### config.mk
export PLATFORM = ihp-sg13g2
export DESIGN_NAME = fetch_delay_pipe
export DESIGN_NICKNAME = d
export VERILOG_FILES = /design/src/rtl/fetch_pipe_pkg.sv /design/src/rtl/fetch_pipe_stage.sv /design/src/rtl/fetch_delay_pipe.sv
export SDC_FILE = /design/constraint.sdc
export NUM_CORES = 2
export LEC_CHECK = 0
export ABC_AREA = 1
export ABC_CLOCK_PERIOD_IN_PS = 12300
export CORE_MARGIN = 20
export CORE_UTILIZATION = 35
export DETAILED_ROUTE_END_ITERATION = 10
export DONT_BUFFER_PORTS = 1
export GPL_TIMING_DRIVEN = 0
export PLACE_DENSITY_LB_ADDON = 0.2
export RECOVER_POWER = 50
export SLEW_MARGIN = 40
export SYNTH_ARGS = -nofsm -noshare
export SYNTH_HDL_FRONTEND = slang
export SYNTH_SLANG_ARGS = --single-unit
### constraint.sdc
create_clock -name CLK -period 12.3 [get_ports CLK]
set_input_delay 0.615 -clock CLK [delete_from_list [all_inputs] [get_ports CLK]]
set_output_delay 0.615 -clock CLK [all_outputs]
set_load 0.02 [all_outputs]
### src/rtl/fetch_pipe_pkg.sv
// Shared types and constants for the IF->ID fetch delay pipe.
package fetch_pipe_pkg;

  localparam int unsigned FETCH_WIDTH = 32;

  localparam logic [FETCH_WIDTH-1:0] NOP = '0;

  // One in-flight fetch record at the default width.
  typedef struct packed {
    logic                   valid;
    logic [FETCH_WIDTH-1:0] instr;
    logic [FETCH_WIDTH-1:0] pc;
    logic [FETCH_WIDTH-1:0] pc4;
  } fetch_entry_t;

endpackage : fetch_pipe_pkg

### src/rtl/fetch_pipe_stage.sv
// Single pipe entry register: async reset, synchronous clear beats load.
module fetch_pipe_stage #(
  parameter int unsigned W = 1
) (
  input  logic         clk_i,
  input  logic         rst_i,
  input  logic         load_i,
  input  logic         clear_i,
  input  logic [W-1:0] d_i,
  output logic [W-1:0] q_o
);

  logic [W-1:0] entry_q;

  always_ff @(posedge clk_i or posedge rst_i) begin
    if (rst_i) begin
      entry_q <= '0;
    end else if (clear_i) begin
      entry_q <= '0;
    end else if (load_i) begin
      entry_q <= d_i;
    end
  end

  assign q_o = entry_q;

endmodule : fetch_pipe_stage

### src/rtl/fetch_delay_pipe.sv
// DEPTH-stage delay line between IF and ID with stall, flush and bubble tracking.
// Define FETCH_PIPE_COLLAPSE_EN to let entries slide into bubbles while stalled.
module fetch_delay_pipe
  import fetch_pipe_pkg::*;
#(
  parameter int unsigned DEPTH = 7,
  parameter int unsigned WIDTH = FETCH_WIDTH
) (
  input  logic                       CLK,
  input  logic                       RESET,
  input  logic [WIDTH-1:0]           Instr_IN,
  input  logic [WIDTH-1:0]           Instr_PC_IN,
  input  logic [WIDTH-1:0]           Instr_PC_Plus4_IN,
  input  logic                       Valid_IN,
  input  logic                       STALL,
  input  logic                       FLUSH,
  output logic [WIDTH-1:0]           Instr_OUT,
  output logic [WIDTH-1:0]           Instr_PC_OUT,
  output logic [WIDTH-1:0]           Instr_PC_Plus4_OUT,
  output logic                       Valid_OUT,
  output logic                       Stall_Upstream,
  output logic [$clog2(DEPTH+1)-1:0] Occupancy
);

  localparam int unsigned OCC_W   = $clog2(DEPTH + 1);
  localparam int unsigned ENTRY_W = 1 + 3 * WIDTH;

  // Same layout as fetch_entry_t, sized by WIDTH.
  typedef struct packed {
    logic             valid;
    logic [WIDTH-1:0] instr;
    logic [WIDTH-1:0] pc;
    logic [WIDTH-1:0] pc4;
  } entry_t;

  entry_t             in_c;
  entry_t             stage_q [DEPTH];
  entry_t             last_q;
  logic [DEPTH-1:0]   valid_q;
  logic [DEPTH-1:0]   room_c;

  assign in_c = '{valid: Valid_IN, instr: Instr_IN, pc: Instr_PC_IN, pc4: Instr_PC_Plus4_IN};

  // room_c[k]: stage k loads from its upstream neighbour this edge.
  always_comb begin
    logic hole;
    room_c = '0;
    hole   = ~STALL;
`ifdef FETCH_PIPE_COLLAPSE_EN
    for (int k = DEPTH - 1; k >= 0; k--) begin
      hole      = hole | ~valid_q[k];
      room_c[k] = hole;
    end
`else
    for (int k = 0; k < DEPTH; k++) begin
      room_c[k] = hole;
    end
`endif
  end

  for (genvar g = 0; g < DEPTH; g++) begin : g_stage
    entry_t stage_d;

    if (g == 0) begin : g_head
      assign stage_d = in_c;
    end else begin : g_tail
      assign stage_d = stage_q[g-1];
    end

    fetch_pipe_stage #(
      .W (ENTRY_W)
    ) u_stage (
      .clk_i   (CLK),
      .rst_i   (RESET),
      .load_i  (room_c[g]),
      .clear_i (FLUSH),
      .d_i     (stage_d),
      .q_o     (stage_q[g])
    );

    assign valid_q[g] = stage_q[g].valid;
  end

  always_comb begin
    Occupancy = '0;
    for (int k = 0; k < DEPTH; k++) begin
      Occupancy = Occupancy + OCC_W'(valid_q[k]);
    end
  end

  assign last_q             = stage_q[DEPTH-1];
  assign Valid_OUT          = last_q.valid;
  assign Instr_OUT          = last_q.valid ? last_q.instr : WIDTH'(NOP);
  assign Instr_PC_OUT       = last_q.pc;
  assign Instr_PC_Plus4_OUT = last_q.pc4;

  // A flush redirects IF, so it never has to hold.
  assign Stall_Upstream = STALL & ~FLUSH & ~room_c[0];

endmodule : fetch_delay_pipe

# After elaboration in Yosys (flattened, before gate mapping)
# Cells that the tools add are included.
# word_totals
ff_bits	679
latch_bits	0
mem_bits_rw	0
rom_bits	0
in_bits	101
out_inout_bits	101
wordCells	32
mem_count	0
# op_classes
n_addsub	6
multipliers	0
div	0
magnitude_cmp	0
n_eq_ne	1
shifts	0
muxes	15
bitwise_logic	3
reduce_logical	0
# ops
op	n
97-bit 2-to-1 mux	14
32-bit 2-to-1 mux	1
3-bit by 1-bit adder with 3-bit output	4
2-bit by 1-bit adder with 3-bit output	1
1-bit by 1-bit adder with 2-bit output	1
1-bit bitwise AND	2
2-bit by 1-bit != test with 1-bit output, second input constant	1
1-bit NOT	1

# Longest topological paths before layout
# depth
word_depth	6
depth_mapped	13
ltp_nobuf	12

# Modules after synthesis
# Synthesis repeated with hierarchy kept, for this count alone.
# unflattened
hier_cells	3061
hier_area_um2	52998.6
# modules_own_cells
mod	n_inst	cells_each	area_per_inst_um2	seq_area_each_um2
fetch_pipe_stage	7	423	7464.4	4751.9
fetch_delay_pipe	1	100	747.5	0.0

# Least setup slack after synthesis
# OpenSTA, ideal clock, no wires.
# synth_path
path_kind	register to output
startpoint	reg g_stage[6].u_stage.entry_q[96]
endpoint	out Occupancy[1]
t_arrival_ns	1.111
required_ns	11.685
slack_ns	10.574
path_stages_with_launch	13
n_path_buf	1
cell_sequence	dfrbpq_1 > buf_16 > inv_4 > nand2_2 > nand2_1 > nand2_1 > nand3_1 > nand2_1 > nand2_2 > nand2_2 > nand2_2 > a21oi_2 > xor2_1
# synth_via
elab_chain_len	1
# synth_lines
element	line_no	rtl
start: declaration	fetch_pipe_stage.sv:13	logic [W-1:0] entry_q;
start signal: assignment	fetch_pipe_stage.sv:21	entry_q <= d_i;
3-bit by 1-bit adder with 3-bit output	fetch_delay_pipe.sv:87	Occupancy = Occupancy + OCC_W'(valid_q[k]);
end: declaration	fetch_delay_pipe.sv:22	output logic [$clog2(DEPTH+1)-1:0] Occupancy
# Every way passes these cells.

# Worst setup path after layout
# layout_path
startpoint	in STALL
endpoint	out Stall_Upstream
# layout_via
elab_chain_len	2
# layout_lines
element	line_no	rtl
start: declaration	fetch_delay_pipe.sv:15	input logic STALL,
1-bit bitwise AND	fetch_delay_pipe.sv:98	assign Stall_Upstream = STALL & ~FLUSH & ~room_c[0];
1-bit bitwise AND *	fetch_delay_pipe.sv:98	
end: declaration	fetch_delay_pipe.sv:21	output logic Stall_Upstream,
# Mark *: on every way between the ends. The rest lies on a longest branch, timed or not.

==> results.md <==
- Final Hold Vio Count: 0
- Initial DRT Pass Iterations: 4
- Starting density of the core: approximately 35%
- TritonCTS buffer count: 102
- Cell area after placement: approximately 0.053 mm²
- Flop and latch count out of synthesis: 679
- Total Wirelength: 99210 µm
- Initial drt markers: 568
- First-pass GRT wire length: 149800 µm
- Syn Nets: 3061
- Flop pwr share: 58.9%
- Clk_skew: 7.879 ps
- Antenna Violating Nets Remaining: 0
- Core box area: 0.1441 mm²
- Detailed placement HPWL: ~77000 µm
- CTS tree: built
- Die area: 0.1776 mm²
- Leakage: 5684 nW
- Status: finished, violations left
- Logic gate share of total power: 2.8%
- Fillers: a little under 9k
- Worst setup EP type: output port
- Well Taps: 0
- P per Cell Area: roughly 89 mW/mm²
- Violated checks: max-fanout violations
- Nature of the critical path startpoint: input port
- Top-Level Pins: just over 200
- Synthesis Warnings: 1
- Synth top area share: 65.34%
- Via-per-instance ratio: between 5 and 6
- Metal3 GRT Util: about 12%
- Sw Ratio: 14.79%
- Slew margin rel.: ~79%
- Internal power: between 0.004 and 0.005 W
- Die width: 421.4 µm
- Worst vdd ir: ~4800 µV
- Post-CTS sizing: 0
- Final core utilization: 40.27%
- Clock-pin slew on the worst setup and hold paths: approximately 20 ps
- Via Count: 18.85k
- Placed cells: approximately 3.2k
- Synth cell count leaders: dfrbpq_1, inv_1, nand2_1, o21ai_1, buf_1
- # diodes: 0
- Setup violations, final: 0
- GRT overflow: 0
- Cell taking the most area after synthesis: dfrbpq_1
- H-Tree Depth: 4
- Routed len/inst: slightly below 30 µm
- Clock Root Buffer: buf_16
- Min Tclk post-route: 2913 ps
- P_sw: 0.0007659 W
- Final Cycle Share: 23.68%
- Metal4 usage: 0%
- Hold-fix buffers, CTS: 0
- RSZ-0062 raised after global routing: false
- CP required: 11680 ps
- Reg2Reg Setup Slack: about 11000 ps
- GRT Overall Usage: 7.300%
- Max-fanout violation count: 1
- Share of cells above drive strength 1: about 6.0%
- DRC violations left: 0
- Initial antenna violation count: 1
- Kind of critical path: input port to output port
- Area grow syn2layout: 13.96%
- Max clock buf depth: 3
- Die Y: approximately 420 µm
- Worst path arrival time: approximately 2300 ps
- Vias in the first global route: 20.76k
- Setup WS pre-CTS: 9339 ps
- Port-buffer cells: 0
- Top post-synthesis cells by area: dfrbpq_1, o21ai_1, nand2_1, inv_1, buf_1
- Synth unique cells: 22
- # rows: 100
- Clock latency on the worst-skew pair: 340 ps
- Cell Area, Synth: 0.05090 mm²
- Clk sink count: 679
- Worst Hold Class: register to register
- Post-route design area: 0.05801 mm²
- Area occupied by multi-input gates: approximately 0.012 mm²
- Grt peak-use layer: Metal2
- Total of max-cap violations: 0
- Worst-margin pin slew: 524.1 ps
- Gate Count Post-Synth: 2960
- Clock power frac: 38.3%
- GPL Wtd Cong: 0.4942
- Setup ws final: 9387 ps
- Final cell count without fillers: 3354
- Postcts setup bufs: 0
- Setup TNS: 0 ps
- Slew Viols, Final: 0
- Synth Area per Inst: 17.20 µm²
- GR Layer Usage Metal2: about 18%
- Highest clock rate: 343.3 MHz
- Primary FF master, synth: dfrbpq_1
- Largest net degree at the start of global routing: 17
- Register area share after synthesis: 65.34%
- Crit path max fanout: 8
- Most frequent cell after synthesis: dfrbpq_1
- Max reg flops: between 600 and 700
- Register Area: 0.03326 mm²
- Nets: 3445
critical path: stages:
cell	delay, ps
buf_1	120
buf_1	330
inv_1	260
nor2_1	90
buf_1	180
buf_1	400
buf_1	290
through the flow:
| stage | total power [W] | hold slack (ps) |
|---|---|---|
| floorplan | 0.003261 | 267.5 |
| global placement | 0.003338 | 274.4 |
| detailed placement | 0.003220 | 274.2 |
| CTS | 0.005205 | 272.0 |
| global route | 0.005304 | 279.2 |
| finish | 0.005177 | 279.0 |
layout make-up:
type	instances	area share, %
Sequential cell	679	57.34
Multi-Input combinational cell	1415	20.75
Clock buffer	113	8.836
Inverter	636	5.983
Buffer	230	3.578
Timing Repair Buffer	280	3.503
Clock inverter	1	0.009383
cells in the final DEF (no fill, tap or decap):
| cell type | Yosys | routed |
|---|---|---|
| nor2_2 | 1 | 1 |
| inv_4 | 2 | 1 |
| nor3_1 | 80 | 80 |
| a21o_1 | 80 | 80 |
| nand2b_1 | 1 | 1 |
| nor2b_2 | 1 | 1 |
| buf_1 | 150 | 433 |
| nand2_1 | 620 | 620 |
| buf_16 | 1 | 113 |
| o21ai_1 | 600 | 600 |
| nand2_2 | 6 | 6 |
| inv_2 | 2 | 2 |
| a21oi_2 | 1 | 1 |
| xnor2_1 | 1 | 1 |
| inv_1 | 632 | 634 |
| xor2_1 | 2 | 2 |
| dfrbpq_1 | 679 | 679 |
| nor2_1 | 2 | 2 |
| a21oi_1 | 1 | 1 |
| buf_4 | 51 | 49 |
| nand3_1 | 19 | 19 |
| buf_2 | 28 | 28 |
power groups by stage:
stage / combinational (W) / sequential, W / clock, W
finish: 0.000145 / 0.00305 / 0.00198
global route: 0.000167 / 0.00305 / 0.00209
CTS: 0.000150 / 0.00305 / 0.00201
detailed placement: 0.000150 / 0.00307 / 0
global placement: 0.000121 / 0.00322 / 0
floorplan: 0.0000860 / 0.00317 / 0
per-layer routing:
layer	vias up	wire [µm]
Metal4	0	655
Metal2	8355	53100
Metal1	10390	-
Metal3	100	45450
Metal5	-	0
worst paths after layout:
kind,cells past startpoint,endpoint,from
max,7,Stall_Upstream,STALL
min,2,g_stage[4].u_stage.q_o[18],g_stage[3].u_stage.q_o[18]
max reg2reg,3,g_stage[6].u_stage.q_o[96],g_stage[6].u_stage.q_o[96]
min reg2reg,2,g_stage[4].u_stage.q_o[18],g_stage[3].u_stage.q_o[18]
max in group asynchronous,7,g_stage[6].u_stage.q_o[42],RESET
min in group asynchronous,3,g_stage[6].u_stage.q_o[28],RESET
cell families after synthesis:
logic type / Yosys count / share of synthesized area, %
simple gates: 730 / 10.82
compound gates: 682 / 12.74
xor+xnor: 3 / 0.08554
flops: 679 / 65.34
buf+inv: 866 / 11.01
(Power assumes the default switching activity.)
